`config.mk`:
```
export PLATFORM = asap7
export DESIGN_NAME = fp_div_seq
export DESIGN_NICKNAME = d
export VERILOG_FILES = /design/src/rtl/fp_pkg.sv /design/src/rtl/fp_mant_div_step.sv /design/src/rtl/fp_div_seq.sv
export SDC_FILE = /design/constraint.sdc
export NUM_CORES = 1
export LEC_CHECK = 0
export BUFFER_PORTS_ARGS = -buffer_cell BUFx2_ASAP7_75t_R
export CORE_ASPECT_RATIO = 0.8
export CORE_UTILIZATION = 38
export CORNER = BC
export CTS_CLUSTER_SIZE = 24
export DETAILED_ROUTE_END_ITERATION = 12
export HOLD_SLACK_MARGIN = 15.0
export PLACE_DENSITY = 0.59
export SLEW_MARGIN = 30
export SYNTH_ARGS = -nofsm -noshare
export SYNTH_HDL_FRONTEND = slang
export SYNTH_SLANG_ARGS = --single-unit
export TNS_END_PERCENT = 20
```
`constraint.sdc`:
```
# times in ps, capacitances in fF
create_clock -name clock -period 428 [get_ports clock]
set_input_delay 85.6 -clock clock [delete_from_list [all_inputs] [get_ports clock]]
set_output_delay 85.6 -clock clock [all_outputs]
set_load 3 [all_outputs]
```
`src/rtl/fp_pkg.sv`:
```
// Shared floating-point definitions for the arithmetic unit (divider and multiplier).
package fp_pkg;

   localparam int              QBITS     = 26;
   localparam logic [4:0]      QCNT_LAST = 5'(QBITS - 1);
   localparam logic signed [9:0] EXP_BIAS = 10'sd127;
   localparam int              FRAC_W    = 23;
   localparam int              EXP_W     = 8;
   localparam logic [31:0]     QNAN      = 32'h7FC0_0000;

   typedef enum logic [1:0] {
      IDLE = 2'd0,
      DIV  = 2'd1,
      RND  = 2'd2
   } div_state_e;

   typedef enum logic [1:0] {
      FP_ZERO   = 2'd0,
      FP_INF    = 2'd1,
      FP_NAN    = 2'd2,
      FP_NORMAL = 2'd3
   } fp_class_e;

   // Result override decided at accept time; SPC_NONE means "use the computed quotient".
   typedef enum logic [1:0] {
      SPC_NONE = 2'd0,
      SPC_NAN  = 2'd1,
      SPC_INF  = 2'd2,
      SPC_ZERO = 2'd3
   } spc_kind_e;

   // Operand class with flush-to-zero: a zero exponent (zero or denormal) counts as zero.
   function automatic fp_class_e fp_classify(input logic [31:0] x);
      fp_class_e c;
      if (x[FRAC_W+EXP_W-1:FRAC_W] == 8'h00) begin
         c = FP_ZERO;
      end else if (x[FRAC_W+EXP_W-1:FRAC_W] == 8'hFF) begin
         if (x[FRAC_W-1:0] == 23'h0) begin
            c = FP_INF;
         end else begin
            c = FP_NAN;
         end
      end else begin
         c = FP_NORMAL;
      end
      return c;
   endfunction

endpackage

```
`src/rtl/fp_mant_div_step.sv`:
```
// One restoring division step: compare/subtract, then shift the partial remainder.
module fp_mant_div_step (
   input  logic [25:0] rem,
   input  logic [23:0] mb,
   output logic [25:0] rem_next,
   output logic        qbit
);

   logic [24:0] diff_s;

   // Subtract the divisor when it fits; the remainder leaves this step already doubled.
   always_comb begin
      diff_s = rem[24:0] - {1'b0, mb};
      if (rem >= {2'b00, mb}) begin
         qbit     = 1'b1;
         rem_next = {diff_s, 1'b0};
      end else begin
         qbit     = 1'b0;
         rem_next = {rem[24:0], 1'b0};
      end
   end

endmodule

```
`src/rtl/fp_div_seq.sv`:
```
// Sequential IEEE-754 single-precision divider, one quotient bit per clock, RNE rounding.
// Optional macro FPDIV_FLAGS_EN adds flags[4:0] = {invalid, divzero, overflow, underflow, inexact}.
module fp_div_seq
   import fp_pkg::*;
(
   input  logic        clock,
   input  logic        reset_n,
   input  logic        start,
   input  logic [31:0] dataa,
   input  logic [31:0] datab,
   output logic        busy,
   output logic        done,
   output logic [31:0] result
`ifdef FPDIV_FLAGS_EN
   ,
   output logic [4:0]  flags
`endif
);

   div_state_e          state_r, state_s;
   logic [4:0]          cnt_r;
   logic [25:0]         rem_r, rem_next_s;
   logic [23:0]         mb_r;
   logic [25:0]         q_r;
   logic                qbit_s;
   logic signed [9:0]   exp_r, e_norm_s, e_fin_s;
   logic                sign_r;
   spc_kind_e           spc_r, spc_in_s;
   fp_class_e           cls_a_s, cls_b_s;
   logic                busy_r, done_r;
   logic [31:0]         result_r, result_s;
   logic [23:0]         sig_s;
   logic [24:0]         sum_s;
   logic [22:0]         frac_s;
   logic                guard_s, sticky_s, rnd_up_s, ovf_s, unf_s;
`ifdef FPDIV_FLAGS_EN
   logic                dz_r, dz_in_s;
   logic [4:0]          flags_r, flags_s;
`endif

   // The remainder register holds the already-doubled partial remainder, so it starts at ma.
   fp_mant_div_step u_step (
      .rem      (rem_r),
      .mb       (mb_r),
      .rem_next (rem_next_s),
      .qbit     (qbit_s)
   );

   // Special-operand classification at accept; iterations still run, RND overrides.
   always_comb begin
      cls_a_s  = fp_classify(dataa);
      cls_b_s  = fp_classify(datab);
      spc_in_s = SPC_NONE;
`ifdef FPDIV_FLAGS_EN
      dz_in_s  = 1'b0;
`endif
      if (cls_a_s == FP_NAN || cls_b_s == FP_NAN ||
          (cls_a_s == FP_ZERO && cls_b_s == FP_ZERO) ||
          (cls_a_s == FP_INF && cls_b_s == FP_INF)) begin
         spc_in_s = SPC_NAN;
      end else if (cls_a_s == FP_INF) begin
         spc_in_s = SPC_INF;
      end else if (cls_b_s == FP_ZERO) begin
         spc_in_s = SPC_INF;
`ifdef FPDIV_FLAGS_EN
         dz_in_s  = 1'b1;
`endif
      end else if (cls_a_s == FP_ZERO || cls_b_s == FP_INF) begin
         spc_in_s = SPC_ZERO;
      end else begin
         spc_in_s = SPC_NONE;
      end
   end

   // Next-state logic: IDLE -> DIV on start, DIV for QBITS steps, RND for one cycle.
   always_comb begin
      state_s = state_r;
      case (state_r)
         IDLE:    if (start) state_s = DIV; else state_s = IDLE;
         DIV:     if (cnt_r == QCNT_LAST) state_s = RND; else state_s = DIV;
         RND:     state_s = IDLE;
         default: state_s = IDLE;
      endcase
   end

   // Normalise, round-to-nearest-even and pack the quotient.
   always_comb begin
      if (q_r[25]) begin
         sig_s    = q_r[25:2];
         guard_s  = q_r[1];
         sticky_s = q_r[0] | (rem_r != 26'd0);
         e_norm_s = exp_r;
      end else begin
         sig_s    = q_r[24:1];
         guard_s  = q_r[0];
         sticky_s = (rem_r != 26'd0);
         e_norm_s = exp_r - 10'sd1;
      end
      rnd_up_s = guard_s & (sticky_s | sig_s[0]);
      sum_s    = {1'b0, sig_s} + {24'd0, rnd_up_s};
      if (sum_s[24]) begin
         frac_s  = sum_s[23:1];
         e_fin_s = e_norm_s + 10'sd1;
      end else begin
         frac_s  = sum_s[22:0];
         e_fin_s = e_norm_s;
      end
      ovf_s = (e_fin_s >= 10'sd255);
      unf_s = (e_fin_s <= 10'sd0);
      case (spc_r)
         SPC_NAN:  result_s = QNAN;
         SPC_INF:  result_s = {sign_r, 8'hFF, 23'h0};
         SPC_ZERO: result_s = {sign_r, 31'h0};
         default: begin
            if (ovf_s) begin
               result_s = {sign_r, 8'hFF, 23'h0};
            end else if (unf_s) begin
               result_s = {sign_r, 31'h0};
            end else begin
               result_s = {sign_r, e_fin_s[7:0], frac_s};
            end
         end
      endcase
   end

`ifdef FPDIV_FLAGS_EN
   // Exception flags; computed-result flags apply only when no special override is active.
   always_comb begin
      if (spc_r == SPC_NONE) begin
         flags_s = {1'b0, 1'b0, ovf_s, unf_s & ~ovf_s, ovf_s | unf_s | guard_s | sticky_s};
      end else begin
         flags_s = {spc_r == SPC_NAN, dz_r, 3'b000};
      end
   end
`endif

   // FSM state register.
   always_ff @(posedge clock or negedge reset_n) begin
      if (!reset_n) begin
         state_r <= IDLE;
      end else begin
         state_r <= state_s;
      end
   end

   // Datapath and registered handshake/result outputs.
   always_ff @(posedge clock or negedge reset_n) begin
      if (!reset_n) begin
         cnt_r    <= 5'd0;
         rem_r    <= 26'd0;
         mb_r     <= 24'd0;
         q_r      <= 26'd0;
         exp_r    <= 10'sd0;
         sign_r   <= 1'b0;
         spc_r    <= SPC_NONE;
         busy_r   <= 1'b0;
         done_r   <= 1'b0;
         result_r <= 32'h0;
`ifdef FPDIV_FLAGS_EN
         dz_r     <= 1'b0;
         flags_r  <= 5'd0;
`endif
      end else begin
         done_r <= 1'b0;
         case (state_r)
            IDLE: begin
               if (start) begin
                  sign_r <= dataa[31] ^ datab[31];
                  exp_r  <= $signed({2'b00, dataa[30:23]}) - $signed({2'b00, datab[30:23]}) + EXP_BIAS;
                  rem_r  <= {3'b001, dataa[22:0]};
                  mb_r   <= {1'b1, datab[22:0]};
                  q_r    <= 26'd0;
                  cnt_r  <= 5'd0;
                  spc_r  <= spc_in_s;
                  busy_r <= 1'b1;
`ifdef FPDIV_FLAGS_EN
                  dz_r   <= dz_in_s;
`endif
               end
            end
            DIV: begin
               rem_r <= rem_next_s;
               q_r   <= {q_r[24:0], qbit_s};
               cnt_r <= cnt_r + 5'd1;
            end
            RND: begin
               result_r <= result_s;
               done_r   <= 1'b1;
               busy_r   <= 1'b0;
`ifdef FPDIV_FLAGS_EN
               flags_r  <= flags_s;
`endif
            end
            default: begin
               busy_r <= 1'b0;
            end
         endcase
      end
   end

   assign busy   = busy_r;
   assign done   = done_r;
   assign result = result_r;
`ifdef FPDIV_FLAGS_EN
   assign flags  = flags_r;
`endif

endmodule

```
# Yosys cells after proc, flatten, opt, wreduce, memory -nomap -nowiden
# Cells that the tools add are included.
# W data, S select, Z words.
[totals]
wordCells = 90
out_inout_bits = 34
reg_bits = 130
[op_classes]
reduce_logical = 18
eq_ne = 13
n_lt_le_gt_ge = 3
muxes = 33
add_sub_neg = 7
n_bitwise = 5
[op_table]
columns = ["op", "n"]
rows = [
  ["$pmux W26 S2", 2],
  ["$pmux W32 S3", 1],
  ["$mux W26", 3],
  ["$mux W31", 2],
  ["$logic_not A23 Y1", 2],
  ["$ge A26 B24 Y1", 1],
  ["$reduce_bool A26 Y1", 1],
  ["$add A24 B1 Y25", 1],
  ["$sub A25 B24 Y25", 1],
  ["$mux W24", 1],
  ["$mux W23", 1],
  ["$mux W2", 11],
  ["$mux W10", 2],
  ["$eq A8 B8 Y1 const B", 2],
  ["$logic_not A8 Y1", 2],
  ["$add A10 B2 Y10 const B", 1],
  ["$add A9 B8 Y10 const B", 1],
  ["$eq A2 B2 Y1 const B", 5],
  ["$ge A10 B9 Y1 const B", 1],
  ["$le A10 B1 Y1 const B", 1],
  ["$pmux W5 S2", 1],
  ["$sub A10 B2 Y10 const B", 1],
  ["$sub A8 B8 Y9", 1],
  ["$eq A2 B1 Y1 const B", 4],
  ["16 further kinds", 30],
]

# Depth between registers and ports, before layout
# Gate-level depths: netlist of the first run.
[logic_depth]
ltp_word = 11
mapped_depth = 17

# Modules after synthesis
# From an unflattened synthesis of the first run, not the netlist that was laid out.
[unflattened]
hier_cells = 1135
area_unflattened_um2 = 150.203
[modules_own_cells]
columns = ["mod", "seq_area_each_um2", "cells_per_inst", "area_each_um2", "n_inst"]
rows = [
  ["fp_div_seq", 49.280, 830, 116.159, 1],
  ["fp_mant_div_step", 0.000, 305, 34.044, 1],
]

# Worst setup path before layout of the first run
# Ideal clock, no wire load.
[synth_path]
path_type = "reg-to-reg"
startpoint = "register mb_r[0]"
endpoint = "register rem_r[22]"
setup_ps = 14.9
stages_incl_launch_ff = 17
path_slack_ps = 50.7
synth_period_minus_slack_ps = 377.3
arrival_time_ps = 362.4
n_path_buf = 0
path_cell_list = "DFFASRHQNx1 > INVx1 > AND2x2 > FAx1 > INVx1 > FAx1 > AO21x1 > AO221x1 > AO222x2 > AO221x1 > AND5x1 > OR5x1 > AND3x1 > XNOR2x2 > AND2x2 > XNOR2x2 > AO221x1"
[synth_between]
elab_chain_len = 3
[synth_lines]
columns = ["item", "line_no", "text"]
rows = [
  ["from (decl)", "fp_div_seq.sv:23", "logic [23:0] mb_r;"],
  ["from (signal assigned)", "fp_div_seq.sv:171", "mb_r <= {1'b1, datab[22:0]};"],
  ["$sub A25 B24 Y25 or $ge A26 B24 Y1 (tied branches)", "fp_mant_div_step.sv:13, fp_mant_div_step.sv:14", ""],
  ["$mux W26 (*)", "fp_mant_div_step.sv:14", "if (rem >= {2'b00, mb}) begin"],
  ["$pmux W26 S2 (*)", "fp_div_seq.sv:165", "case (state_r)"],
  ["to (signal assigned)", "fp_div_seq.sv:170", "rem_r <= {3'b001, dataa[22:0]};"],
  ["to (signal assigned)", "fp_div_seq.sv:182", "rem_r <= rem_next_s;"],
  ["to (decl)", "fp_div_seq.sv:22", "logic [25:0] rem_r, rem_next_s;"],
]
# Mark *: on every way between the ends. The rest lies on a longest branch, timed or not.
# A chain may end at the register's enable or synchronous reset.

# Worst setup path after layout of the first run
[layout_path]
startpoint = "register q_r[25]"
endpoint = "register result_r[6] (netlist: result[6])"
[layout_between]
elab_chain_len = 9
[layout_lines]
columns = ["item", "line_no", "text"]
rows = [
  ["from (decl)", "fp_div_seq.sv:24", "logic [25:0] q_r;"],
  ["from (signal assigned)", "fp_div_seq.sv:183", "q_r <= {q_r[24:0], qbit_s};"],
  ["$mux W1 or $mux W24 (tied branches)", "fp_div_seq.sv:88", "if (q_r[25]) begin"],
  ["$or A1 B1 Y1", "fp_div_seq.sv:99", "rnd_up_s = guard_s & (sticky_s | sig_s[0]);"],
  ["$and A1 B1 Y1", "fp_div_seq.sv:99", ""],
  ["$add A24 B1 Y25", "fp_div_seq.sv:100", "sum_s = {1'b0, sig_s} + {24'd0, rnd_up_s};"],
  ["$mux W10", "fp_div_seq.sv:101", "if (sum_s[24]) begin"],
  ["$le A10 B1 Y1", "fp_div_seq.sv:109", "unf_s = (e_fin_s <= 10'sd0);"],
  ["$mux W31", "fp_div_seq.sv:117", "end else if (unf_s) begin"],
  ["$mux W31 (*)", "fp_div_seq.sv:115", "if (ovf_s) begin"],
  ["$pmux W32 S3 (*)", "fp_div_seq.sv:110", "case (spc_r)"],
  ["to (signal assigned)", "fp_div_seq.sv:187", "result_r <= result_s;"],
  ["to (decl)", "fp_div_seq.sv:31", "logic [31:0] result_r, result_s;"],
]
# Marks and branches as above.

==> out/summary.txt, run 1 <==
status - complete, no violations
share of layout cells above drive strength 1 - 36.0%
Worst Tran Pin Value - 145 ps
CTS resizes - 0
Lkg Pwr - 92.4 nW
Initial Utilization - 38.3%
CTS tree - built
post-synthesis cell area - 143 um2
core area - 374 um2
Final Skew - 6.11 ps
DR vias/cell - 7.60
largest net degree at the start of global routing - 68
H-tree levels - 4
Avg Inst Size Synth - 0.135 um2
Pwr Density - 26800 nW/um2
CTS Buffer Depth - 2
die height - 19.4 um
IO Count - 101
critical setup path kind - register to register
drt drc - 0
GR Util All Layers - 8.70%
Num CTS Buffers - 17
Worst path max stage delay - 48 ps
chip width - 23.7 um
DIE AREA - 459 um2
Setup crit end kind - register
Syn-to-layout area delta - 15.4%
final hold vios - 0
max cap viols - 0
Iteration-0 DRC Markers - 335
global-route wire length before repair - 5020 um
final wirelength - 3300 um
CP Data Required Time - 470 ps
final hold slack - 31.5 ps
CP Cell Sequence - BUFx6f > AO21x1 > AOI211x1 > AND3x4 > AND4x2 > AND4x2 > AND4x1 > AO21x2 > XNOR2x1 > AO21x2 > OR4x2 > BUFx6f > OAI22x1
IO Port Bufs - 100
dominant cell type by area after synthesis - DFFASRHQNx1
slowest cell on the critical path - DFFASRHQNx1
fin. max-slew vios - 0
total negative slack - 0 ps
worst path arrival time - 450 ps
DRT antenna net count - 0
drt wl/cell - 2.33 um
Synth top area share - 34.4%
HPWL after DPL - 2550 um
final antenna diode count - 0
number of buffers and inverters on the critical path - 2
fraction of registers with async set/reset - 100%
CTS sink cnt - 130
CP Max Fanout - 21
Yosys cell types - 51
post-synthesis sequential area ratio - 34.4%
RSZ-0062 raised after global routing - no
Ys Warns - 1
flops & latches, synth - 130
Routability Congestion - 0.622
Max Freq - 2450 MHz
fin nets - 1351
row cnt - 64
min Tclk post-route - 408 ps
vias in the first global route - 9335
setup bufs post-CTS - 0
Mapped Cells - 1062
Slew HR - 54.8%
Max VDD drop - 0.00813 V
CP delay by family, top - simple AND/OR/NAND/NOR gates
final period utilization - 95.3%
vias - 10800
Clk Latency, worst-skew pair - 62 ps
Remaining Overflow, GRT - 0
Most used DFF post-synth - DFFASRHQNx1
startpoint types - register
endpoints failing setup - 0
CTS Root Cell - BUFx8
Hold-fix buffers, CTS - 0
clk slew on worst S/H paths - 12 ps
leading post-synthesis cells by cell area - DFFASRHQNx1 34%, XNOR2x2 8.7%, OA21x2 4.6%, AND2x2 4.6%, AO21x1 4.6%
Min-Delay Path Class - primary input to async pin
drt first pass iters - 4
flip-flops by register name, indices dropped and copies added, names as in the netlist:
signal   cells
sign_r       1
spc_r        2
result      32
busy         1
mb_r        24
cnt_r        5
done         1
exp_r       10
q_r         26
rem_r       26
state_r      2
where the power goes:
part	internal [mW]	switching, mW
combinational	1.61	1.19
clock	0.382	0.259
sequential	0.705	0.284
cell usage after synthesis (all sizes together) (19+ instances only):
cell type  count
AND2          75
AND3          48
AND4          21
AO21          77
AO221         27
AO32          22
BUF           59
DFFASRHQN    130
INV          144
MAJ           22
NAND2         58
NOR2          31
OA21          65
OAI22         40
OR2           19
OR3           21
OR4           21
XNOR2         79
worst paths after layout:
kind                                  startpoint                     end  slack [ps]  depth (start not counted)
setup / recovery             q_r[25]$_DFFE_PN0P_   result[6]$_DFFE_PN0P_          20                         13
hold / removal                           reset_n    rem_r[5]$_DFFE_PN0P_          31                          1
setup reg to reg             q_r[25]$_DFFE_PN0P_   result[6]$_DFFE_PN0P_          20                         13
hold reg to reg            result[8]$_DFFE_PN0P_   result[8]$_DFFE_PN0P_          39                          1
max in group asynchronous                reset_n  result[27]$_DFFE_PN0P_         318                          2
min in group clock                     datab[19]    mb_r[19]$_DFFE_PN0P_          39                          2
kinds of logic after synthesis:
family,count (synthesis),synth area share [%]
simple gates,314,20.4
compound gates,291,23.7
buf+inv,203,7.84
flops,130,34.4
xor+xnor,93,10.4
fa+ha+maj,30,3.16
other cells,1,0.0305
per-stage QoR:
| stage | setup slack [ps] | utilization [%] | area, um2 | instances | power (mW) |
|---|---|---|---|---|---|
| 6_report | 20.1 | 44.2 | 165 | 1417 | 4.42 |
| 5_1_grt | 7.60 | 44.2 | 165 | 1417 | 4.56 |
| 4_1_cts | 25.5 | 44.1 | 165 | 1416 | 4.42 |
| 3_5_place_dp | 27.6 | 42.1 | 158 | 1384 | 3.78 |
| 3_3_place_gp | 30.7 | 42.1 | 158 | 1384 | 3.77 |
| 2_1_floorplan | 50.7 | - | 149 | 1191 | 3.51 |
metal layers:
metal | GRT usage [%] | wire (um) | vias to the layer above
M3 | 14.9 | 1440 | 661
M4 | 2.82 | 308 | 111
M2 | 23.0 | 1450 | 6027
M1 | - | - | 3976
M5 | 2.12 | 102 | 0
M7 | 0 | 0 | -
M6 | 0 | 0 | 0
cell type report:
cell class	count	area (um2)
Sequential cell	130	49.3
Tie cell	130	5.69
Clock buffer	17	5.31
Fill cell	1912	209
Clock inverter	15	2.10
Inverter	144	6.34
Tap cell	128	3.73
Multi-Input combinational cell	728	82.6
Timing Repair Buffer	125	10.2
cell usage in the layout (no fill, tap or decap), types with 4 or more instances in the layout:
cell type,Yosys,final
AOI22x1,4,4
BUFx16f,0,17
OAI21x1,16,16
AO32x1,22,22
OA211x2,13,13
BUFx6f,8,8
OAI22x1,40,40
BUFx2,51,99
OR3x1,19,19
XOR2x2,14,14
AND5x1,7,7
OR5x1,9,9
TIEHIx1,1,130
INVx1,143,143
OA21x2,65,65
OR2x2,18,18
NOR2x1,29,29
AOI21x1,9,9
AOI211x1,5,5
NAND2x1,58,58
AND2x2,75,75
INVx5,0,7
MAJx2,22,22
DFFASRHQNx1,130,130
AND3x1,47,47
AND4x1,19,19
AO21x1,75,75
FAx1,8,8
BUFx3,0,17
OR4x1,19,19
AO221x1,26,26
XNOR2x2,78,78
(Power assumes the default switching activity.)
==> inputs of run 2 (changes only) <==
--- a/config.mk
+++ b/config.mk
@@ -13,7 +13,7 @@
 export DETAILED_ROUTE_END_ITERATION = 12
 export HOLD_SLACK_MARGIN = 15.0
 export PLACE_DENSITY = 0.59
-export SLEW_MARGIN = 30
+export SLEW_MARGIN = 20
 export SYNTH_ARGS = -nofsm -noshare
 export SYNTH_HDL_FRONTEND = slang
 export SYNTH_SLANG_ARGS = --single-unit
==> constraint.sdc (replaced) <==
# times in ps, capacitances in fF
create_clock -name clock -period 428 [get_ports clock]
set_input_delay 85.6 -clock clock [delete_from_list [all_inputs] [get_ports clock]]
set_output_delay 85.6 -clock clock [all_outputs]
set_load 1 [all_outputs]
==> run 2 against run 1 <==
Compared with the run above:
- non-clock buffer count shrank 1
- utilization shrank 0.086 points
- clock power is essentially flat
- critical path depth is the same
- wire length grew 0.24%
- global-route usage is the same
- worst hold slack gained 6.9 ps
- design area shrank 0.19%
- clock skew is essentially flat
- sequential share of layout area grew 0.058 points
- fmax shrank 0.43%
- via count shrank 0.55%
- highest routed layer unchanged
==> out/summary.txt, run 2 (same netlist as run 1, synthesis figures left out) <==
CTS sink cnt - 130 (unchanged)
core area - 374 um2 (unchanged)
CTS Root Cell - BUFx8
IO Port Bufs - 100 (unchanged)
M2 wire length - 1450 um (+0.48%)
Clk Latency, worst-skew pair - 62 ps (about the same)
GR Util All Layers - 8.70% (unchanged)
RSZ-0062 raised after global routing - no
DR vias/cell - 7.57 (-0.48%)
drt wl/cell - 2.33 um (+0.31%)
chip width - 23.7 um (unchanged)
fin. max-slew vios - 0 (unchanged)
Overall Power - 4.41 mW (-0.30%)
Slew HR - 29.2% (-26 points)
clk slew on worst S/H paths - 11 ps (about the same)
final antenna diode count - 0 (unchanged)
Min-Delay Path Class - primary input to register
area of placed instances - 158 um2 (unchanged)
Hold-fix buffers, CTS - 0 (unchanged)
die height - 19.4 um (unchanged)
CTS tree - built
max reg flops - 32 (unchanged)
drt first pass iters - 5 (+1)
drt drc - 0 (unchanged)
critical setup path kind - register to register
IO Count - 101 (unchanged)
CP startpoint - q_r[25]$_DFFE_PN0P_
final period utilization - 95.7% (+0.41 points)
vias in the first global route - 9335 (unchanged)
reg2reg path depth - 13 (unchanged)
most frequent cells in the layout - 143 x INVx1, 130 x DFFASRHQNx1, 130 x TIEHIx1
Max Freq - 2440 MHz (-0.43%)
Place WS - 27.6 ps (unchanged)
Routability Congestion - 0.622 (unchanged)
final wirelength - 3300 um (+0.24%)
Lkg Pwr - 92.1 nW (-0.35%)
endpoints failing setup - 0 (unchanged)
critical register-to-register path startpoint - q_r[25]$_DFFE_PN0P_
setup bufs post-CTS - 0 (unchanged)
final cell count without fillers - 1416 (-0.071%)
worst path arrival time - 452 ps (+2 ps)
DIE AREA - 459 um2 (unchanged)
share of layout cells above drive strength 1 - 35.9% (-0.050 points)
Util after Layout - 44.1% (-0.086 points)
H-tree levels - 4 (unchanged)
Setup crit end kind - register
CP Max Fanout - 21 (unchanged)
hold wc startpoint - datab[19]
Initial Utilization - 38.3% (unchanged)
final worst-path setup slack - 18.3 ps (-1.76 ps)
startpoint types - register
total negative slack - 0 ps (unchanged)
DRT antenna net count - 0 (unchanged)
Remaining Overflow, GRT - 0 (unchanged)
fin nets - 1350 (-0.074%)
CTS resizes - 0 (unchanged)
max cap viols - 0 (unchanged)
vias - 10700 (-0.55%)
Worst Tran Pin Value - 227 ps (+82.0 ps)
Pwr Density - 26700 nW/um2 (-0.11%)
WHS Path Cells - 2
Syn-to-layout area delta - 15.2%
final hold slack - 38.4 ps (+6.87 ps)
DR WL M3 - 1440 um (about the same)
design area - 165 um2 (-0.19%)
min Tclk post-route - 410 ps (+1.76 ps)
Num CTS Buffers - 17 (unchanged)
Iteration-0 DRC Markers - 340 (+1.5%)
Final Skew - 6.15 ps (+0.0436 ps)
CP Data Required Time - 470 ps (about the same)
commonest non-fill, non-tap cell in the layout - INVx1
final hold vios - 0 (unchanged)
largest net degree at the start of global routing - 68 (unchanged)
dpl cells - 1384 (unchanged)
global-route wire length before repair - 5020 um (unchanged)
HPWL after DPL - 2550 um (unchanged)
row cnt - 64 (unchanged)
status - complete, no violations
CTS Buffer Depth - 2 (unchanged)
Max VDD drop - 0.00813 V (about the same)
M4 wire len - 308 um (unchanged)
==> run 2: worst paths after layout <==
path	endpoint	slack, ps
worst max-delay path	result[6]$_DFFE_PN0P_	18
worst min-delay path	mb_r[19]$_DFFE_PN0P_	38
worst max register to register	result[6]$_DFFE_PN0P_	18
worst min register to register	result[7]$_DFFE_PN0P_	39
max in group asynchronous	exp_r[3]$_DFFE_PN0P_	284
min in group asynchronous	rem_r[5]$_DFFE_PN0P_	41
==> run 2: where the power goes <==
group / internal, mW / switching, mW
Sequential: 0.705 / 0.284
Clock: 0.382 / 0.260
Combinational: 1.61 / 1.17
Total: 2.69 / 1.72
==> run 2: worst max-delay path, cell delays in order (launching register included) <==
cell         delay, ps
DFFASRHQNx1         48
BUFx6f              23
AO21x1              21
AOI211x1            25
AND3x4              30
AND4x2              33
AND4x2              35
AND4x1              27
AO21x2              15
XNOR2x1             16
AO21x2              27
OR4x2               44
BUFx6f              24
OAI22x1             12
==> run 2: area by class of cell <==
| class | count | area (um2) |
|---|---|---|
| Sequential cell | 130 | 49.3 |
| Fill cell | 1913 | 209 |
| Timing Repair Buffer | 124 | 9.87 |
| Tie cell | 130 | 5.69 |
| Inverter | 144 | 6.34 |
| Clock inverter | 15 | 2.10 |
| Multi-Input combinational cell | 728 | 82.6 |
| Tap cell | 128 | 3.73 |
| Clock buffer | 17 | 5.31 |
==> run 2: metal layers <==
metal / share of wire (%) / track usage (%) / vias to the layer above
M1: - / - / 3974
M2: 44 / 23.0 / 5989
M3: 44 / 14.9 / 643
M4: 9.3 / 2.82 / 110
M5: 3.1 / 2.12 / 0
M6: 0 / 0 / 0
M7: 0 / 0 / -
==> inputs of run 3 (changes only) <==
--- a/config.mk
+++ b/config.mk
@@ -9,10 +9,12 @@
 export CORE_ASPECT_RATIO = 0.8
 export CORE_UTILIZATION = 38
 export CORNER = BC
+export CTS_BUF_LIST = BUFx2_ASAP7_75t_R BUFx4_ASAP7_75t_R BUFx8_ASAP7_75t_R
 export CTS_CLUSTER_SIZE = 24
 export DETAILED_ROUTE_END_ITERATION = 12
 export HOLD_SLACK_MARGIN = 15.0
 export PLACE_DENSITY = 0.59
+export SETUP_SLACK_MARGIN = 2.0
 export SLEW_MARGIN = 20
 export SYNTH_ARGS = -nofsm -noshare
 export SYNTH_HDL_FRONTEND = slang
==> run 3 against run 2 <==
Compared with the run above:
- total power down 4.8%
- clock power down 33%
- critical path type unchanged
- critical path depth unchanged
- global-route usage about the same
- largest power group unchanged
==> out/summary.txt, run 3 (same netlist as run 1, synthesis figures left out) <==
chip width - 23.7 um (unchanged)
Lkg Pwr - 89.3 nW (-3.0%)
Max Freq - 2440 MHz (about the same)
CTS Root Cell - BUFx8
most frequent cells in the layout - 143 x INVx1, 130 x DFFASRHQNx1, 130 x TIEHIx1
final hold slack - 38.6 ps (+0.259 ps)
vias - 10800 (+0.37%)
DIE AREA - 459 um2 (unchanged)
Hold-fix buffers, CTS - 0 (unchanged)
endpoints failing setup - 0 (unchanged)
Slew HR - 27.5% (-1.7 points)
Clk Latency, worst-skew pair - 51 ps (-11 ps)
global-route wire length before repair - 5020 um (-0.18%)
hold wc startpoint - result[8]$_DFFE_PN0P_
largest net degree at the start of global routing - 68 (unchanged)
min Tclk post-route - 409 ps (-0.402 ps)
reg2reg path depth - 13 (unchanged)
Initial Utilization - 38.3% (unchanged)
Num CTS Buffers - 17 (unchanged)
RSZ-0062 raised after global routing - no
drt wl/cell - 2.33 um (unchanged)
Remaining Overflow, GRT - 0 (unchanged)
HPWL after DPL - 2550 um (unchanged)
CTS resizes - 0 (unchanged)
IO Port Bufs - 100 (unchanged)
core area - 374 um2 (unchanged)
DRT antenna net count - 0 (unchanged)
final period utilization - 95.6% (about the same)
drt drc - 0 (unchanged)
Final Skew - 4.44 ps (-1.71 ps)
Max VDD drop - 0.00702 V (-14%)
status - complete, no violations
clk slew on worst S/H paths - 16 ps (+4 ps)
CP Data Required Time - 461 ps (-9 ps)
CP Max Fanout - 21 (unchanged)
WHS Path Cells - 1 (-1)
vias in the first global route - 9308 (-0.29%)
CP startpoint - q_r[25]$_DFFE_PN0P_
DR vias/cell - 7.60 (+0.37%)
final hold vios - 0 (unchanged)
Min-Delay Path Class - register to register
Routability Congestion - 0.622 (unchanged)
drt first pass iters - 6 (+1)
commonest non-fill, non-tap cell in the layout - INVx1
worst path arrival time - 443 ps (-9 ps)
H-tree levels - 4 (unchanged)
critical setup path kind - register to register
setup bufs post-CTS - 0 (unchanged)
Syn-to-layout area delta - 13.6%
CTS sink cnt - 130 (unchanged)
startpoint types - register
CTS Buffer Depth - 2 (unchanged)
Setup crit end kind - register
max reg flops - 32 (unchanged)
max cap viols - 0 (unchanged)
Iteration-0 DRC Markers - 328 (-3.5%)
IO Count - 101 (unchanged)
total negative slack - 0 ps (unchanged)
final antenna diode count - 0 (unchanged)
CTS tree - built
row cnt - 64 (unchanged)
fin. max-slew vios - 0 (unchanged)
die height - 19.4 um (unchanged)
critical register-to-register path startpoint - q_r[25]$_DFFE_PN0P_
final wirelength - 3300 um (unchanged)
Worst Tran Pin Value - 232 ps (+5.42 ps)
GR Util All Layers - 8.69% (-0.015 points)
share of layout cells above drive strength 1 - 35.9% (unchanged)
fin nets - 1350 (unchanged)
Pwr Density - 25800 nW/um2 (-3.5%)
==> run 3: layout make-up <==
cell class,count,area (um2)
well taps,128,3.73
clock buffers,17,2.97
multi-input cells,728,82.6
repair buffers,124,9.87
tie cells,130,5.69
fillers,1928,212
clock inverters,15,2.10
flip-flops and latches,130,49.3
inverters,144,6.34
==> run 3: critical path, cell delays in order, from the launching register on <==
cell and delay (ps):
DFFASRHQNx1 49, BUFx6f 24, AO21x1 20, AOI211x1 25
AND3x4 30, AND4x2 32, AND4x2 35, AND4x1 27
AO21x2 15, XNOR2x1 16, AO21x2 27, OR4x2 44
BUFx6f 24, OAI22x1 13
==> run 3: worst paths after layout <==
path	slack (ps)	end
min in group asynchronous	52	rem_r[5]$_DFFE_PN0P_
min reg2reg	39	result[8]$_DFFE_PN0P_
max in group asynchronous	279	mb_r[17]$_DFFE_PN0P_
max reg2reg	19	result[6]$_DFFE_PN0P_
min	39	result[8]$_DFFE_PN0P_
max	19	result[6]$_DFFE_PN0P_
==> run 3: metrics by stage <==
step                      util (%)  instances  power (mW)  cell area (um2)  setup WS [ps]
after floorplan                  -       1191        3.50              149           50.7
after global placement        42.1       1384        3.76              158           30.7
after detailed placement      42.1       1384        3.77              158           27.6
after CTS                     43.5       1416        4.19              163           25.5
after global routing          43.5       1416        4.33              163           8.80
final                         43.5       1416        4.20              163           18.8
==> run 3: report_power, final <==
part           internal, mW  switching, mW
Combinational          1.61           1.18
Clock                 0.205          0.223
Sequential            0.703          0.284
==> run 3: metal layers <==
layer,GRT usage (%),vias to the layer above,wire (um)
M7,0,-,0
M6,0,0,0
M5,2.28,0,105
M4,2.53,110,295
M3,14.9,646,1430
M2,23.2,6026,1470
M1,-,3974,-
